**src/rtl/ucie_ctl_sb_pkg.sv**
```systemverilog
// Shared sideband definitions: message select encoding, header constants and field positions.
// Used by both the sideband transmit and receive stages.
package ucie_ctl_sb_pkg;

    localparam logic [2:0] SB_SRC_ID      = 3'b001;
    localparam logic [2:0] SB_DST_ID      = 3'b101;
    localparam logic [4:0] SB_OPC_NODATA  = 5'b10010;
    localparam logic [4:0] SB_OPC_DATA    = 5'b11011;

    localparam logic [7:0] MSG_CODE_REQ    = 8'h03;
    localparam logic [7:0] MSG_CODE_RSP    = 8'h04;
    localparam logic [7:0] MSG_CODE_ERR    = 8'h09;
    localparam logic [7:0] MSG_CODE_ADVCAP = 8'h01;

    localparam logic [7:0] SUB_ACTIVE      = 8'h01;
    localparam logic [7:0] SUB_LINKRESET   = 8'h09;
    localparam logic [7:0] SUB_ERR_CE      = 8'h00;
    localparam logic [7:0] SUB_ERR_NF      = 8'h01;
    localparam logic [7:0] SUB_ERR_F       = 8'h02;
    localparam logic [7:0] SUB_ADVCAP      = 8'h00;

    // phase0 field positions
    localparam int HDR_SRC_MSB  = 31;
    localparam int HDR_SRC_LSB  = 29;
    localparam int HDR_CODE_MSB = 21;
    localparam int HDR_CODE_LSB = 14;
    localparam int HDR_OPC_MSB  = 4;
    localparam int HDR_OPC_LSB  = 0;

    // phase1 field positions
    localparam int HDR_DP_BIT   = 31;
    localparam int HDR_CP_BIT   = 30;
    localparam int HDR_DST_MSB  = 26;
    localparam int HDR_DST_LSB  = 24;
    localparam int HDR_SUB_MSB  = 7;
    localparam int HDR_SUB_LSB  = 0;

    typedef enum logic [4:0] {
        SEL_REQ_ACTIVE    = 5'd1,
        SEL_REQ_LINKRESET = 5'd2,
        SEL_RSP_ACTIVE    = 5'd3,
        SEL_RSP_LINKRESET = 5'd4,
        SEL_ERR_CE        = 5'd5,
        SEL_ERR_NF        = 5'd6,
        SEL_ERR_F         = 5'd7,
        SEL_ADVCAP        = 5'd8
    } msg_sel_e;

    typedef enum logic [1:0] {
        ST_IDLE = 2'd0,
        ST_SEND = 2'd1,
        ST_GAP  = 2'd2
    } tx_state_e;

endpackage

```
**src/rtl/ucie_ctl_sb_msg_builder.sv**
```systemverilog
// Combinational sideband message builder: select + capability value -> 128-bit message
// laid out {phase0, phase1, phase2, phase3}, with cp/dp filled into phase1.
module ucie_ctl_sb_msg_builder
    import ucie_ctl_sb_pkg::*;
(
    input  logic [4:0]   i_sel,
    input  logic [31:0]  i_cap,
    output logic [127:0] o_msg,
    output logic         o_has_data,
    output logic         o_supported
);

    logic [7:0]  code;
    logic [7:0]  sub;
    logic [31:0] p0;
    logic [31:0] p1;
    logic [31:0] d2;

    always_comb begin
        code        = 8'h00;
        sub         = 8'h00;
        o_supported = 1'b1;
        o_has_data  = 1'b0;
        case (i_sel)
            SEL_REQ_ACTIVE:    begin code = MSG_CODE_REQ;    sub = SUB_ACTIVE;    end
            SEL_REQ_LINKRESET: begin code = MSG_CODE_REQ;    sub = SUB_LINKRESET; end
            SEL_RSP_ACTIVE:    begin code = MSG_CODE_RSP;    sub = SUB_ACTIVE;    end
            SEL_RSP_LINKRESET: begin code = MSG_CODE_RSP;    sub = SUB_LINKRESET; end
            SEL_ERR_CE:        begin code = MSG_CODE_ERR;    sub = SUB_ERR_CE;    end
            SEL_ERR_NF:        begin code = MSG_CODE_ERR;    sub = SUB_ERR_NF;    end
            SEL_ERR_F:         begin code = MSG_CODE_ERR;    sub = SUB_ERR_F;     end
            SEL_ADVCAP: begin
                code       = MSG_CODE_ADVCAP;
                sub        = SUB_ADVCAP;
                o_has_data = 1'b1;
            end
            default: o_supported = 1'b0;
        endcase

        p0 = '0;
        p0[HDR_SRC_MSB:HDR_SRC_LSB]   = SB_SRC_ID;
        p0[HDR_CODE_MSB:HDR_CODE_LSB] = code;
        p0[HDR_OPC_MSB:HDR_OPC_LSB]   = o_has_data ? SB_OPC_DATA : SB_OPC_NODATA;

        p1 = '0;
        p1[HDR_DST_MSB:HDR_DST_LSB] = SB_DST_ID;
        p1[HDR_SUB_MSB:HDR_SUB_LSB] = sub;

        d2 = o_has_data ? i_cap : 32'h0;

        // parity bits are still zero here, so folding all of p1 excludes them
        p1[HDR_CP_BIT] = (^p0) ^ (^p1);
        p1[HDR_DP_BIT] = ^d2;

        o_msg = {p0, p1, d2, 32'h0};
    end

endmodule

```
**src/rtl/ucie_ctl_sb_tx.sv**
```systemverilog
// Sideband transmit stage: accepts a message request, gates it on remote-RX credits,
// and serializes the header (and ADVCAP payload) MSB-first in N-bit beats.
module ucie_ctl_sb_tx
    import ucie_ctl_sb_pkg::*;
#(
    parameter int N       = 16,
    parameter int CRD_MAX = 4
) (
    input  logic         i_clk,
    input  logic         i_rst,
    input  logic         i_msg_vld,
    input  logic [4:0]   i_msg_sel,
    input  logic [31:0]  i_adv_cap_value,
    input  logic         i_pl_cfg_crd,
    output logic [N-1:0] o_pl_cfg,
    output logic         o_pl_cfg_vld,
    output logic         o_msg_ack,
    output logic         o_msg_err,
    output logic         o_busy,
    output logic [3:0]   o_crd_cnt,
    output logic         o_crd_ovf
);

    localparam logic [2:0] BEATS_HDR_M1 = 3'(64 / N - 1);
    localparam logic [2:0] BEATS_ALL_M1 = 3'(128 / N - 1);
    localparam logic [3:0] CRD_FULL     = 4'(CRD_MAX);

    tx_state_e    state;
    tx_state_e    state_nxt;
    logic [127:0] msg;
    logic         has_data;
    logic         supported;
    logic [127:0] shreg;
    logic [2:0]   beat_left;
    logic [3:0]   crd;
    logic         accept;

    ucie_ctl_sb_msg_builder u_builder (
        .i_sel       (i_msg_sel),
        .i_cap       (i_adv_cap_value),
        .o_msg       (msg),
        .o_has_data  (has_data),
        .o_supported (supported)
    );

    // Credit check uses the registered count, so a same-cycle return does not enable accept.
    assign accept = !i_rst && (state == ST_IDLE) && i_msg_vld && supported && (crd != 4'd0);

    always_ff @(posedge i_clk) begin
        if (i_rst) begin
            state <= ST_IDLE;
        end else begin
            state <= state_nxt;
        end
    end

    always_comb begin
        state_nxt = state;
        case (state)
            ST_IDLE: if (accept) state_nxt = ST_SEND;
            ST_SEND: if (beat_left == 3'd0) state_nxt = ST_GAP;
            ST_GAP:  state_nxt = ST_IDLE;
            default: state_nxt = ST_IDLE;
        endcase
    end

    always_comb begin
        o_pl_cfg_vld = (state == ST_SEND);
        o_busy       = (state == ST_SEND) || (state == ST_GAP);
        o_msg_ack    = accept;
        o_msg_err    = !i_rst && (state == ST_IDLE) && i_msg_vld && !supported;
        o_crd_ovf    = !i_rst && i_pl_cfg_crd && !accept && (crd == CRD_FULL);
        o_pl_cfg     = o_pl_cfg_vld ? shreg[127 -: N] : '0;
        o_crd_cnt    = crd;
    end

    always_ff @(posedge i_clk) begin
        if (i_rst) begin
            shreg     <= '0;
            beat_left <= '0;
        end else if (accept) begin
            shreg     <= msg;
            beat_left <= has_data ? BEATS_ALL_M1 : BEATS_HDR_M1;
        end else if (state == ST_SEND) begin
            shreg     <= shreg << N;
            beat_left <= beat_left - 3'd1;
        end
    end

    always_ff @(posedge i_clk) begin
        if (i_rst) begin
            crd <= CRD_FULL;
        end else begin
            case ({i_pl_cfg_crd, accept})
                2'b10:   if (crd != CRD_FULL) crd <= crd + 4'd1;
                2'b01:   crd <= crd - 4'd1;
                default: crd <= crd;
            endcase
        end
    end

endmodule
```
**config.mk**
```make
export PLATFORM = asap7
export DESIGN_NAME = ucie_ctl_sb_tx
export DESIGN_NICKNAME = d
export VERILOG_FILES = /design/src/rtl/ucie_ctl_sb_pkg.sv /design/src/rtl/ucie_ctl_sb_msg_builder.sv /design/src/rtl/ucie_ctl_sb_tx.sv
export SDC_FILE = /design/constraint.sdc
export NUM_CORES = 1
export LEC_CHECK = 0
export BUFFER_PORTS_ARGS = -buffer_cell BUFx2_ASAP7_75t_R
export CORE_ASPECT_RATIO = 2
export CORE_MARGIN = 1
export CORE_UTILIZATION = 37
export CORNER = TC
export DETAILED_ROUTE_END_ITERATION = 6
export SYNTH_ARGS = -nofsm -noshare
export SYNTH_HDL_FRONTEND = slang
export SYNTH_HIERARCHICAL = 1
export SYNTH_MINIMUM_KEEP_SIZE = 0
export SYNTH_SLANG_ARGS = --single-unit
```
**constraint.sdc**
```tcl
# times in ps, capacitances in fF
create_clock -name i_clk -period 500 [get_ports i_clk]
set_clock_uncertainty 15 [all_clocks]
set_input_delay 25 -clock i_clk [delete_from_list [all_inputs] [get_ports i_clk]]
set_output_delay 25 -clock i_clk [all_outputs]
set_load 1 [all_outputs]
```
# [Word-level counts from Yosys, hierarchy flattened]
# Index checks and enable logic that the tools add are counted.
[totals] ff_bits=105 latchBits=0 ram_bits=0 romBits=0 input_bits=41 output_inout_bits=25 word_cells=72 n_memories=0
[op_classes] add_sub_neg=3 mul=0 div=0 magnitude_cmp=0 eq_ne=17 n_shift=0 mux=17 bitwise_logic=1 n_reduce_logical=29
[ops] op="$mux W126" n=2
[ops] op="$reduce_xor A32 Y1" n=3
[ops] op="$mux W32" n=1
[ops] op="$eq A5 B3 Y1 const B" n=4
[ops] op="$mux W16" n=1
[ops] op="$pmux W4 S4" n=1
[ops] op="$pmux W4 S3" n=1
[ops] op="$eq A5 B2 Y1 const B" n=2
[ops] op="$mux W3" n=3
[ops] op="$logic_and A1 B1 Y1" n=8
[ops] op="$mux W4" n=2
[ops] op="$pmux W4 S2" n=1
[ops] op="$reduce_or A2 Y1" n=4
[ops] op="$reduce_or A8 Y1" n=1
[ops] op="$reduce_or A3 Y1" n=2
[ops] op="$eq A5 B1 Y1 const B" n=1
[ops] op="$eq A5 B4 Y1 const B" n=1
[ops] op="$add A4 B1 Y4 const B" n=1
[ops] op="$eq A2 B1 Y1 const B" n=2
[ops] op="$eq A2 B2 Y1 const B" n=2
[ops] op="$eq A4 B3 Y1 const B" n=1
[ops] op="$mux W2" n=2
[ops] op="$ne A2 B2 Y1 const B" n=2
[ops] op="$ne A4 B3 Y1 const B" n=1
[ops] op="other kinds (13)" n=18

# [Longest topological paths before layout]
# Gate-level depths: netlist of the first run.
[depth] depth_word=8 depth_mapped=15 ltp_nobuf=12

# [By module]
# The synthesis of the first run kept the hierarchy.
[modules_own_cells] module="ucie_ctl_sb_tx" n_inst=1 cells_per_inst=923 area_per_inst_um2=116.188 seq_area_each_um2=39.949
[modules_own_cells] module="ucie_ctl_sb_msg_builder" n_inst=1 cells_per_inst=188 area_per_inst_um2=17.788 seq_area_each_um2=0.000

# [Worst setup path before layout of the first run]
# Ideal clock, no wire load.
[synth_timing] path_kind="input port to flip-flop" startpoint="input port i_msg_sel[2]" endpoint="register crd[1], in the netlist o_crd_cnt[1]" setup_ps=6.9 t_arrival_ps=453.4 t_required_ps=478.1 path_slack_ps=24.7 stages=15 path_buffers=4 cell_sequence="BUFx3 -> OR4x1 -> NOR2x2 -> OR3x1 -> OR2x2 -> AND4x1 -> BUFx3 -> BUFx3 -> BUFx3 -> AND3x1 -> FAx1 -> INVx1 -> AND3x1 -> OA211x2 -> OR4x1"
[synth_between] elab_chain_cells=8 elab_cells_between_ends=18 cone_classes="eq/ne (11); mux (2); reduce/logical (5)"
[synth_lines] item="start: declaration" line="ucie_ctl_sb_tx.sv:12" text="input logic [4:0] i_msg_sel,"
[synth_lines] item="$eq A5 B3 Y1 (tied with other cells)" line="ucie_ctl_sb_msg_builder.sv:24" text="case (i_sel)"
[synth_lines] item="$reduce_or A8 Y1 (no line) *"
[synth_lines] item="$mux W1 *" line="ucie_ctl_sb_msg_builder.sv:24"
[synth_lines] item="via supported" line="ucie_ctl_sb_tx.sv:32" text="logic supported;"
[synth_lines] item="$logic_and A1 B1 Y1 * (2 in a row)" line="ucie_ctl_sb_tx.sv:47" text="assign accept = !i_rst && (state == ST_IDLE) && i_msg_vld && supported && (crd != 4'd0);"
[synth_lines] item="$eq A2 B2 Y1 or $eq A2 B1 Y1 (tied branches)" line="ucie_ctl_sb_tx.sv:94" text="case ({i_pl_cfg_crd, accept})"
[synth_lines] item="$ne A2 B2 Y1 (no line) or $reduce_bool A2 Y1 (tied branches)"
[synth_lines] item="$reduce_and A2 Y1 (no line)"
[synth_lines] item="end signal: assignment" line="ucie_ctl_sb_tx.sv:95" text="2'b10: if (crd != CRD_FULL) crd <= crd + 4'd1;"
[synth_lines] item="end signal: assignment" line="ucie_ctl_sb_tx.sv:96" text="2'b01: crd <= crd - 4'd1;"
[synth_lines] item="end signal: assignment" line="ucie_ctl_sb_tx.sv:97" text="default: crd <= crd;"
[synth_lines] item="end: declaration" line="ucie_ctl_sb_tx.sv:35" text="logic [3:0] crd;"
# The timed path passes the listed nets; every way through them passes the cells marked *.
# A chain may end at the register's enable or synchronous reset.

# [Worst setup path in the final report of the first run]
[layout_timing] startpoint="register crd[0], in the netlist o_crd_cnt[0]" endpoint="output port o_msg_ack"
[layout_between] elab_chain_cells=2
[layout_lines] item="$reduce_bool A4 Y1" line="ucie_ctl_sb_tx.sv:47"
[layout_lines] item="$logic_and A1 B1 Y1" line="ucie_ctl_sb_tx.sv:47"
[layout_lines] item="end: declaration" line="ucie_ctl_sb_tx.sv:17" text="output logic o_msg_ack,"
# Every way passes these cells.

==> summary.md, run 1 <==
| Metric | Value |
|---|---|
| Wire length of the first global-routing pass | 4500 µm |
| Final routed DRC violation total | 0 |
| Count of input and output buffers | 65 |
| Crit path required time | 460 ps |
| Routed length per placed instance | 2.19 µm |
| Cell area after synthesis | 134 µm² |
| Number of inserted diodes | 0 |
| Reg power frac | 38.2% |
| Register-to-register setup slack | 86 ps |
| Initial cell density of the core | between 30% and 40% |
| Height of the die | 28.9 µm |
| Count of pins over their slew limit | 60 |
| Clock Power Share | 47.5% |
| Internal | 0.708 mW |
| Net switching share of the total power | 24.6% |
| M2 wire length | 1060 µm |
| Cell row count | 99 |
| Type of element capturing the critical path | output port |
| Share of power burned in combinational logic | between 10% and 20% |
| Htree depth | 4 |
| Finished Core Util | around two fifths |
| Most frequent cells in the layout | AND3x1_ASAP7_75t_R (185), DFFHQNx1_ASAP7_75t_R (136), INVx1_ASAP7_75t_R (116), BUFx2_ASAP7_75t_R (104), OA21x2_ASAP7_75t_R (82) |
| Synth-to-Final Area Change | 7.25% |
| M4 routed WL | 153 µm |
| Worst setup path category | reg -> out |
| Simple-gate portion of the synthesized area | 22.0% |
| CTS Buffer Depth | 2 |
| Number of global-route vias before repair | 8593 |
| Die area | 447 µm² |
| Number of cells traversed by the worst hold path | 6 |
| Share of synthesized registers carrying an async set or reset | 0% |
| Count of distinct cell types in the synthesized netlist | between 40 and 50 |
| Mean post-synth cell area | 0.121 µm² |
| Worst vdd ir | 0.00272 V |
| Adder and majority cell fraction of the synthesized area | 0.152% |
| Clock tree root driver cell | BUFx8_ASAP7_75t_R |
| Final count of hold timing violations | 0 |
| Die span in x | roughly 15 µm |
| Routed WL | 2910 µm |
| Slew HR | -6.67% |
| Start point of the worst hold path | i_adv_cap_value[28] |
| RD Place Congestion | roughly 0.53 |
| Dpl cell area | 134 µm² |
| Net Sw Power | 0.231 mW |
| Total number of vias | between 9000 and 10000 |
| Endpoint, Worst Hold | shreg[60] |
| All-Layer GR Usage | ~7.8% |
| CP max-delay cell | DFFHQNx1_ASAP7_75t_R |
| Antenna-violating nets left | 0 |
| Core area | 358 µm² |
| Count of cells along the worst register-to-register path | 5 |
| Cell area after layout | roughly 140 µm² |
| Number of max-cap violations | 0 |
| Most common cell after layout, fill and taps aside | AND3x1_ASAP7_75t_R |
| Largest family of logic cells by synthesized area | compound AO/OA/AOI/OAI gates |
| Post-DR vias/cell | 7.07 |
| Clock sinks | 137 |
| Worst-path cell chain | AND3x2 -> NAND2x2 -> BUFx6f -> AND2x2 -> BUFx2 |
| Clock tree from TritonCTS | done |
| Register area share after synthesis | 29.8% |
| Kind of cell adding the most delay to the critical path | simple AND/OR/NAND/NOR gates |
| Clock transition time at the flip-flop clock pins of the worst setup and hold paths | 12 ps |
| DR WL M3 | 1650 µm |
| CTS buffer count | 17 |
| Synthesized flop and latch total | 137 |
| Final HPWL DP | 1700 µm |
| Xor and xnor fraction of the mapped netlist area | around 4.4% |
| Worst-margin pin slew | 341 ps |
| Number of nets in the layout | 1162 |
| Startpoint of the most critical setup path | o_crd_cnt[0] |
| Status | finished with violations |
| Startpoint of the worst register-to-register path | o_crd_cnt[0] |
| Number of standard cells in the final layout excluding fillers | 1331 |
| Final number of setup-violating endpoints | 0 |
| Data arrival at the endpoint of the critical path | 444 ps |
| Crit path launch type | flop |
| Static Leakage | ~130 nW |
| Cell count after synthesis | ~1100 |
| Detailed-router iteration count before antenna repair | 4 |
| Cell total after placement | ~1300 |
| Largest fanout on the critical path | 177 |
| Post-CTS setup repair buffer count | 0 |
| Peak per-stage delay on the critical path | 75 ps |
| Bufs and invs on worst path | 2 |
| Number of warnings printed during yosys synthesis | 33 |
| Violated checks | max-slew violations |
| Reg2reg end | o_crd_cnt[1] |
| Unrepaired setup endpoints after global routing | false |
| Final clock period utilization by the worst path | a little over nine tenths |
| Power per Cell Area | 6540 nW/µm² |
| Resized cells post-CTS | 0 |
| Hold crit path type | in -> reg |
| Total congestion overflow after global routing | 0 |
| Fin crit period | roughly 480 ps |
| Maximum clock frequency | 2.07 GHz |
| Clk Latency, worst-skew pair | 80 ps |
| Num ports | 66 |
| Violation count after the first detailed-routing iteration | 185 |
| Sum of negative setup slack | 0 ps |
| Most frequently used flop master after synthesis | DFFHQNx1_ASAP7_75t_R |
| Maximum number of pins on one net before global-route repair | 180 |
| Fraction of the mapped netlist area in compound gates | between 20% and 30% |
| Fraction of final layout cells sized beyond drive strength 1 | 29.0% |
-- power by group through the flow --
stage | Clock (mW) | Combinational (mW) | Sequential [mW]
finish | 0.446 | 0.134 | 0.359
global route | 0.460 | 0.141 | 0.360
CTS | 0.450 | 0.134 | 0.359
detailed placement | 0 | 0.129 | 0.368
global placement | 0 | 0.129 | 0.368
floorplan | 0 | 0.129 | 0.365
-- worst register-to-register path, stage delays in order, from the launching register on --
cell and delay (ps):
DFFHQNx1_ASAP7_75t_R 75, AND3x2_ASAP7_75t_R 50, NAND2x2_ASAP7_75t_R 15, BUFx6f_ASAP7_75t_R 53
AND5x1_ASAP7_75t_R 163, OR4x1_ASAP7_75t_R 38
-- cell type report --
type,instances,area (µm²)
clock inverter,3,0.219
clock buffer,29,7.16
timing repair buffer,117,9.17
fill,1785,214
sequential,137,40.0
tie,85,3.72
inverter,119,5.25
multi-input combinational,643,72.4
tap,198,5.77
-- layer usage --
metal / share of wire (%) / GRT usage (%) / vias to the layer above
M5: 1.8 / 1.89 / 0
M7: 0 / 0 / -
M1: - / - / 3753
M6: 0 / 0 / 0
M3: 57 / 18.2 / 417
M2: 36 / 15.8 / 5201
M4: 5.3 / 1.66 / 45
-- worst max path at each step --
| stage | cells past startpoint | endpoint | slack (ps) |
|---|---|---|---|
| 2_1_floorplan | 15 | o_crd_cnt[1] | 25 |
| 3_5_place_dp | 12 | o_crd_cnt[1] | 89 |
| 3_3_place_gp | 12 | o_crd_cnt[1] | 90 |
| 4_1_cts | 5 | o_msg_ack | 57 |
| 6_report | 5 | o_msg_ack | 16 |
| 5_1_grt | 5 | o_msg_ack | 40 |
-- cells in the mapped netlist, types with 2 or more instances --
cell type | instances | share of area, %
BUFx2_ASAP7_75t_R | 186 | 10
AND3x1_ASAP7_75t_R | 185 | 12
DFFHQNx1_ASAP7_75t_R | 137 | 30
INVx1_ASAP7_75t_R | 117 | 3.8
OA21x2_ASAP7_75t_R | 82 | 6.2
OR3x1_ASAP7_75t_R | 55 | 3.6
AO221x1_ASAP7_75t_R | 50 | 5.4
AOI21x1_ASAP7_75t_R | 50 | 4.4
AOI221x1_ASAP7_75t_R | 46 | 7.0
AND2x2_ASAP7_75t_R | 37 | 2.4
OA211x2_ASAP7_75t_R | 22 | 1.9
XNOR2x2_ASAP7_75t_R | 20 | 2.4
AO32x1_ASAP7_75t_R | 17 | 1.5
NOR2x1_ASAP7_75t_R | 17 | 1.1
BUFx3_ASAP7_75t_R | 15 | 0.98
XNOR2x1_ASAP7_75t_R | 10 | 1.3
AND4x1_ASAP7_75t_R | 8 | 0.61
BUFx6f_ASAP7_75t_R | 7 | 0.76
AO21x1_ASAP7_75t_R | 6 | 0.39
OR4x1_ASAP7_75t_R | 6 | 0.46
XOR2x2_ASAP7_75t_R | 6 | 0.72
OR5x1_ASAP7_75t_R | 5 | 0.44
NAND2x1_ASAP7_75t_R | 4 | 0.26
AND5x1_ASAP7_75t_R | 3 | 0.26
INVx2_ASAP7_75t_R | 2 | 0.087
NOR2x2_ASAP7_75t_R | 2 | 0.22
OR2x2_ASAP7_75t_R | 2 | 0.13
-- metrics by stage --
stage | worst slack (ps) | total power, mW | hold slack [ps]
after floorplan | 24.7 | 0.494 | 45.2
after global placement | 90.3 | 0.496 | 61.5
after detailed placement | 89.1 | 0.497 | 61.3
after CTS | 57.4 | 0.944 | 0.496
after global routing | 40.5 | 0.961 | 2.30
final | 16.4 | 0.939 | 2.02
-- state kept, by name, summed over array words and instances (netlist names) --
register	flops
o_crd_cnt	4
shreg	128
beat_left	3
state	2
-- timing repair --
item / in CTS / in global routing
endpoints found under the hold margin: 35 / 0
hold buffers: 36 / 0
endpoints found under the setup margin: 0 / 0
-- cells by family (layout without fill, tap and decap cells) --
kind of cell | count (synthesis) | after routing
buffers and inverters | 329 | 268
and+or+nand+nor | 328 | 328
AOI/OAI and AO/OA | 278 | 278
DFF | 137 | 137
xor gates and xnor gates | 36 | 36
other | 2 | 85
adders and majority gates | 1 | 1
Note: power is estimated with default switching activity, not from simulation.
==> run 2: changes to the inputs <==
--- a/config.mk
+++ b/config.mk
@@ -11,6 +11,7 @@
 export CORE_UTILIZATION = 37
 export CORNER = TC
 export DETAILED_ROUTE_END_ITERATION = 6
+export MAX_ROUTING_LAYER = M5
 export SYNTH_ARGS = -nofsm -noshare
 export SYNTH_HDL_FRONTEND = slang
 export SYNTH_HIERARCHICAL = 1
==> constraint.sdc (replaced) <==
# times in ps, capacitances in fF
create_clock -name i_clk -period 600 [get_ports i_clk]
set_clock_uncertainty 15 [all_clocks]
set_input_delay 30 -clock i_clk [delete_from_list [all_inputs] [get_ports i_clk]]
set_output_delay 30 -clock i_clk [all_outputs]
set_load 1 [all_outputs]
==> summary.md, run 2 (synthesized netlist as in run 1, its figures left out) <==
| Metric | Value |
|---|---|
| Status | finished, final reports clean (was finished with violations) |
| Routed length per placed instance | 2.17 µm (was 2.19 µm) |
| Synth-to-Final Area Change | 7.63% (was 7.25%) |
| Data arrival at the endpoint of the critical path | 424 ps (was 444 ps) |
| Net switching share of the total power | 24.8% (was 24.6%) |
| Fraction of final layout cells sized beyond drive strength 1 | 28.9% (was 29.0%) |
| Post-DR vias/cell | 6.98 (was 7.07) |
| Place WS | 160 ps (was 89.1 ps) |
| CTS Buffer Depth | 2 (unchanged) |
| GRT M3 Usage | 17.5% (was 18.2%) |
| Final routed DRC violation total | 0 (unchanged) |
| Resized cells post-CTS | 0 (unchanged) |
| Cell row count | 99 (unchanged) |
| Most frequent cells in the layout | AND3x1_ASAP7_75t_R (185), DFFHQNx1_ASAP7_75t_R (136), INVx1_ASAP7_75t_R (116), BUFx2_ASAP7_75t_R (109), OA21x2_ASAP7_75t_R (82) (was AND3x1_ASAP7_75t_R (185), DFFHQNx1_ASAP7_75t_R (136), INVx1_ASAP7_75t_R (116), BUFx2_ASAP7_75t_R (104), OA21x2_ASAP7_75t_R (82)) |
| Clock tree root driver cell | BUFx8_ASAP7_75t_R (unchanged) |
| Num ports | 66 (unchanged) |
| Final HPWL DP | 1640 µm (was 1700 µm) |
| Die span in x | 15.5 µm (unchanged) |
| Clock sinks | 137 (unchanged) |
| Fin crit period | 469 ps |
| Fin Hold WS | 4.33 ps (was 2.02 ps) |
| Register with the highest flop count | shreg (unchanged) |
| Min setup slack post-route | 131 ps (was 16.4 ps) |
| Share of power burned in combinational logic | 15.2% (was 14.3%) |
| Final count of hold timing violations | 0 (unchanged) |
| Number of inserted diodes | 0 (unchanged) |
| Number of nets in the layout | 1161 (was 1162) |
| Highest-utilization routing layer at the global route stage | M3 (unchanged) |
| Final total power | 0.755 mW (was 0.939 mW) |
| Worst vdd ir | 0.00214 V (was 0.00272 V) |
| Static Leakage | 136 nW (was 133 nW) |
| Net Sw Power | 0.187 mW (was 0.231 mW) |
| Unrepaired setup endpoints after global routing | false (unchanged) |
| Sum of negative setup slack | 0 ps (unchanged) |
| Number of standard cells in the final layout excluding fillers | 1329 (was 1331) |
| M2 wire length | 1080 µm (was 1060 µm) |
| Most common cell after layout, fill and taps aside | AND3x1_ASAP7_75t_R (unchanged) |
| RD Place Congestion | 0.565 (was 0.525) |
| Dpl cell area | 133 µm² (was 134 µm²) |
| Htree depth | 4 (unchanged) |
| Core area | 358 µm² (unchanged) |
| Violation count after the first detailed-routing iteration | 292 (was 185) |
| Routed WL | 2890 µm (was 2910 µm) |
| Count of input and output buffers | 65 (unchanged) |
| Total number of vias | 9277 (was 9416) |
| Final clock period utilization by the worst path | 78.2% |
| Maximum number of pins on one net before global-route repair | 180 (unchanged) |
| All-Layer GR Usage | 10.1% (was 7.83%) |
| Maximum clock frequency | 2.13 GHz |
| Clock tree from TritonCTS | done (unchanged) |
| Reg power frac | 39.6% (was 38.2%) |
| Power per Cell Area | 5240 nW/µm² (was 6540 nW/µm²) |
| Crit path required time | 555 ps (was 460 ps) |
| Die area | 447 µm² (unchanged) |
| Antenna-violating nets left | 0 (unchanged) |
| Count of pins over their slew limit | 0 (was 60) |
| Worst setup path category | reg -> out (unchanged) |
| M4 usage | 1.38% (was 1.66%) |
| Hold crit path type | in -> reg (unchanged) |
| Final number of setup-violating endpoints | 0 (unchanged) |
| Type of element capturing the critical path | output port (unchanged) |
| Detailed-router iteration count before antenna repair | 5 (was 4) |
| Flip-flop count of the largest register after layout | 128 (unchanged) |
| Clock transition time at the flip-flop clock pins of the worst setup and hold paths | 12 ps (about the same) |
| Finished Core Util | 40.3% (was 40.1%) |
| Cell total after placement | 1259 (was 1263) |
| DR WL M3 | 1600 µm (was 1650 µm) |
| CTS buffer count | 17 (unchanged) |
| Number of max-cap violations | 0 (unchanged) |
| Slew HR | 25.4% (was -6.67%) |
| Wire length of the first global-routing pass | 4460 µm (was 4500 µm) |
| Global-route track usage on M2 | 16.2% (was 15.8%) |
| Clock Power Share | 45.2% (was 47.5%) |
| Largest fanout on the critical path | 100 (was 177) |
| Total congestion overflow after global routing | 0 (unchanged) |
| Height of the die | 28.9 µm (unchanged) |
| Number of global-route vias before repair | 8471 (was 8593) |
| M4 routed WL | 146 µm (was 153 µm) |
| Initial cell density of the core | 37.4% (unchanged) |
| Crit path launch type | flop (unchanged) |
| Clk Latency, worst-skew pair | 78 ps (was 80 ps) |
| Worst-margin pin slew | 239 ps (was 341 ps) |
| Cell area after layout | 144 µm² (about the same) |
| Internal | 0.568 mW (was 0.708 mW) |
[run 2: cell count changes in the layout (fill, tap and decap cells not counted)]
cell / before / now
BUFx2_ASAP7_75t_R: 104 / 109
BUFx3_ASAP7_75t_R: 10 / 7
BUFx10_ASAP7_75t_R: 4 / 2
BUFx4f_ASAP7_75t_R: 5 / 2
BUFx24_ASAP7_75t_R: 1 / 4
INVx3_ASAP7_75t_R: 3 / 1
[run 2: final timing paths]
check	from	to	slack, ps	depth (start not counted)
min reg2reg	beat_left[2]	state[1]	62	2
max	state[1]	o_pl_cfg_vld	131	5
min	i_adv_cap_value[21]	shreg[53]	4	5
max reg2reg	o_crd_cnt[0]	shreg[91]	194	7
[run 2: area by class of cell]
class,instances,area [µm²]
clock inverters,1,0.0729
flip-flops and latches,137,40.0
multi-input cells,643,72.4
inverters,119,5.25
repair buffers,116,10.4
fillers,1746,214
tie cells,85,3.72
well taps,198,5.77
clock buffers,30,6.60
[run 2: worst max-delay path, stage by stage (launching register included)]
cell and delay [ps]:
DFFHQNx2_ASAP7_75t_R 60, BUFx6f_ASAP7_75t_R 42, NAND2x1_ASAP7_75t_R 43, BUFx6f_ASAP7_75t_R 55, INVx1_ASAP7_75t_R 85, BUFx2_ASAP7_75t_R 45
[run 2: metal layers]
metal,share of wire [%],vias to the layer above
M7,0,-
M6,0,0
M5,2.1,0
M4,5.1,40
M3,55,389
M2,37,5096
M1,-,3752
[run 2: what timing repair did]
action,4_1_cts,5_1_grt
hold endpoints to repair,33,0
hold buffers,35,0
setup buffers,0,0
[run 2: power by group through the flow]
stage          clock network, mW  registers (mW)  logic (mW)
6_report                   0.341           0.299       0.115
3_5_place_dp                   0           0.306       0.107
3_3_place_gp                   0           0.306       0.107
5_1_grt                    0.353           0.300       0.120
4_1_cts                    0.345           0.299       0.111
2_1_floorplan                  0           0.304       0.108
==> run 3: changes to the inputs <==
==> constraint.sdc (replaced) <==
# times in ps, capacitances in fF
create_clock -name i_clk -period 450 [get_ports i_clk]
set_clock_uncertainty 15 [all_clocks]
set_input_delay 22.5 -clock i_clk [delete_from_list [all_inputs] [get_ports i_clk]]
set_output_delay 22.5 -clock i_clk [all_outputs]
set_load 1 [all_outputs]
==> summary.md, run 3 (synthesized netlist as in run 1, its figures left out) <==
| Metric | Value |
|---|---|
| Net switching share of the total power | 24.7% (was 24.8%) |
| Num ports | 66 (unchanged) |
| Worst setup path category | reg -> out (unchanged) |
| Start point of the worst hold path | i_adv_cap_value[6] (was i_adv_cap_value[21]) |
| Number of cells traversed by the worst hold path | 5 (unchanged) |
| Count of pins over their slew limit | 0 (unchanged) |
| Most frequent cells in the layout | AND3x1_ASAP7_75t_R (184), DFFHQNx1_ASAP7_75t_R (136), INVx1_ASAP7_75t_R (116), BUFx2_ASAP7_75t_R (115), OA21x2_ASAP7_75t_R (82) (was AND3x1_ASAP7_75t_R (185), DFFHQNx1_ASAP7_75t_R (136), INVx1_ASAP7_75t_R (116), BUFx2_ASAP7_75t_R (109), OA21x2_ASAP7_75t_R (82)) |
| Power per Cell Area | 7150 nW/µm² (was 5240 nW/µm²) |
| Reg power frac | 38.5% (was 39.6%) |
| Worst-margin pin slew | 260 ps (was 239 ps) |
| Static Leakage | 136 nW (about the same) |
| Count of cells along the worst register-to-register path | 6 (was 7) |
| Final clock period utilization by the worst path | a little over nine tenths |
| Clock transition time at the flip-flop clock pins of the worst setup and hold paths | 12 ps (about the same) |
| Endpoint, Worst Hold | shreg[38] (was shreg[53]) |
| Routed length per placed instance | 2.17 µm (about the same) |
| Share of power burned in combinational logic | 14.7% (was 15.2%) |
| DR WL M3 | 1640 µm (was 1600 µm) |
| Clock tree root driver cell | BUFx8_ASAP7_75t_R (unchanged) |
| Crit path required time | 413 ps (was 555 ps) |
| Slew HR | 18.6% (was 25.4%) |
| Fin crit period | 440 ps |
| CTS buffer count | 17 (unchanged) |
| Clock Power Share | 46.8% (was 45.2%) |
| Net Sw Power | 0.256 mW (was 0.187 mW) |
| Largest fanout on the critical path | 112 (was 100) |
| Detailed-router iteration count before antenna repair | 4 (was 5) |
| Number of inserted diodes | 0 (unchanged) |
| Register with the highest flop count | shreg (unchanged) |
| CTS Buffer Depth | 2 (unchanged) |
| Wire length of the first global-routing pass | 4520 µm (was 4460 µm) |
| Sum of negative setup slack | 0 ps (unchanged) |
| Clk Latency, worst-skew pair | 81 ps (was 78 ps) |
| Status | finished, final reports clean (unchanged) |
| Htree depth | 4 (unchanged) |
| Final number of setup-violating endpoints | 0 (unchanged) |
| Worst vdd ir | 0.00288 V (was 0.00214 V) |
| Die span in x | 15.5 µm (unchanged) |
| RD Place Congestion | 0.551 (was 0.565) |
| Final HPWL DP | 1710 µm (was 1640 µm) |
| Violation count after the first detailed-routing iteration | 208 (was 292) |
| Register-to-register setup slack | 79 ps (was 194 ps) |
| Number of global-route vias before repair | 8589 (was 8471) |
| Antenna-violating nets left | 0 (unchanged) |
| Cell row count | 99 (unchanged) |
| Unrepaired setup endpoints after global routing | false (unchanged) |
| Clock sinks | 137 (unchanged) |
| Fin Hold WS | 3.29 ps (was 4.33 ps) |
| Post-CTS setup repair buffer count | 0 (unchanged) |
| Clock tree from TritonCTS | done (unchanged) |
| Data arrival at the endpoint of the critical path | 403 ps (was 424 ps) |
| Flip-flop count of the largest register after layout | 128 (unchanged) |
| Maximum number of pins on one net before global-route repair | 180 (unchanged) |
| Reg2reg end | shreg[93] (was shreg[91]) |
| Routed WL | 2910 µm (was 2890 µm) |
| Core area | 358 µm² (unchanged) |
| Filler cell count | 1814 (was 1746) |
| Count of input and output buffers | 65 (unchanged) |
| Height of the die | 28.9 µm (unchanged) |
| Total number of vias | 9381 (was 9277) |
| Number of nets in the layout | 1174 (was 1161) |
| Top metal layer carrying routed signals | M5 (unchanged) |
| Type of element capturing the critical path | output port (unchanged) |
| Final routed DRC violation total | 0 (unchanged) |
| M2 wire length | 1070 µm (was 1080 µm) |
| Total congestion overflow after global routing | 0 (unchanged) |
| Number of max-cap violations | 0 (unchanged) |
| Initial cell density of the core | 37.4% (unchanged) |
| Maximum clock frequency | roughly 2.3 GHz |
| Synth-to-Final Area Change | 8.14% (was 7.63%) |
| All-Layer GR Usage | 10.3% (was 10.1%) |
| Post-DR vias/cell | 6.99 (was 6.98) |
| Most common cell after layout, fill and taps aside | AND3x1_ASAP7_75t_R (unchanged) |
| Final count of hold timing violations | 0 (unchanged) |
| Hold crit path type | in -> reg (unchanged) |
| M4 routed WL | 137 µm (was 146 µm) |
| Startpoint of the worst register-to-register path | o_crd_cnt[0] (unchanged) |
| Crit path launch type | flop (unchanged) |
| Fraction of final layout cells sized beyond drive strength 1 | 29.8% (was 28.9%) |
| Die area | 447 µm² (unchanged) |
| Internal | 0.779 mW (was 0.568 mW) |
[run 3: routing by layer]
metal  vias up  track usage (%)
M7           -                -
M6           0                -
M5           0             2.45
M4          44             1.27
M3         378             18.3
M2        5181             16.1
M1        3778                -
[run 3: worst max-delay path by stage]
stage                             from           end
after floorplan           i_msg_sel[1]  o_crd_cnt[1]
after global placement    i_msg_sel[1]  o_crd_cnt[1]
after detailed placement  i_msg_sel[1]  o_crd_cnt[1]
after CTS                 o_crd_cnt[0]     o_msg_ack
after global routing      o_crd_cnt[0]     o_msg_ack
final                     o_crd_cnt[0]     o_msg_ack
[run 3: what timing repair did]
item | CTS | global route
hold buffers | 45 | 2
resized for setup | 0 | 0
setup endpoints to repair | 0 | 0
endpoints found under the hold margin | 39 | 2
[run 3: area by class of cell]
cell class              instances  area (µm²)  area share, %
multi-input cells             643        72.6           50.1
tie cells                      85        3.72           2.57
inverters                     119        5.25           3.62
flip-flops and latches        137        40.0           27.6
repair buffers                129        10.5           7.23
clock inverters                 4       0.292          0.201
well taps                     198        5.77           3.99
clock buffers                  27        6.87           4.74
[run 3: metrics by stage]
step                setup WS [ps]  power (mW)  area [µm²]  util (%)  std cells
floorplan                   0.233       0.550         138         -       1194
global placement             44.3       0.551         134      37.4       1263
detailed placement           42.0       0.552         134      37.4       1263
CTS                          39.5        1.04         144      40.3       1339
global route                 4.90        1.06         145      40.5       1342
finish                       9.71        1.04         145      40.5       1342
[run 3: worst max-delay path, stage by stage, from the launching register on]
cell                  delay [ps]
DFFHQNx1_ASAP7_75t_R          74
AND3x2_ASAP7_75t_R            50
NAND2x2_ASAP7_75t_R           15
BUFx10_ASAP7_75t_R            35
BUFx24_ASAP7_75t_R            50
AND2x2_ASAP7_75t_R            44
BUFx2_ASAP7_75t_R             23
[run 3: power by group through the flow]
| stage | clock (mW) | sequential (mW) | combinational (mW) |
|---|---|---|---|
| after floorplan | 0 | 0.406 | 0.144 |
| after global placement | 0 | 0.408 | 0.143 |
| after detailed placement | 0 | 0.409 | 0.144 |
| after CTS | 0.489 | 0.399 | 0.151 |
| after global routing | 0.502 | 0.399 | 0.160 |
| final | 0.484 | 0.399 | 0.152 |
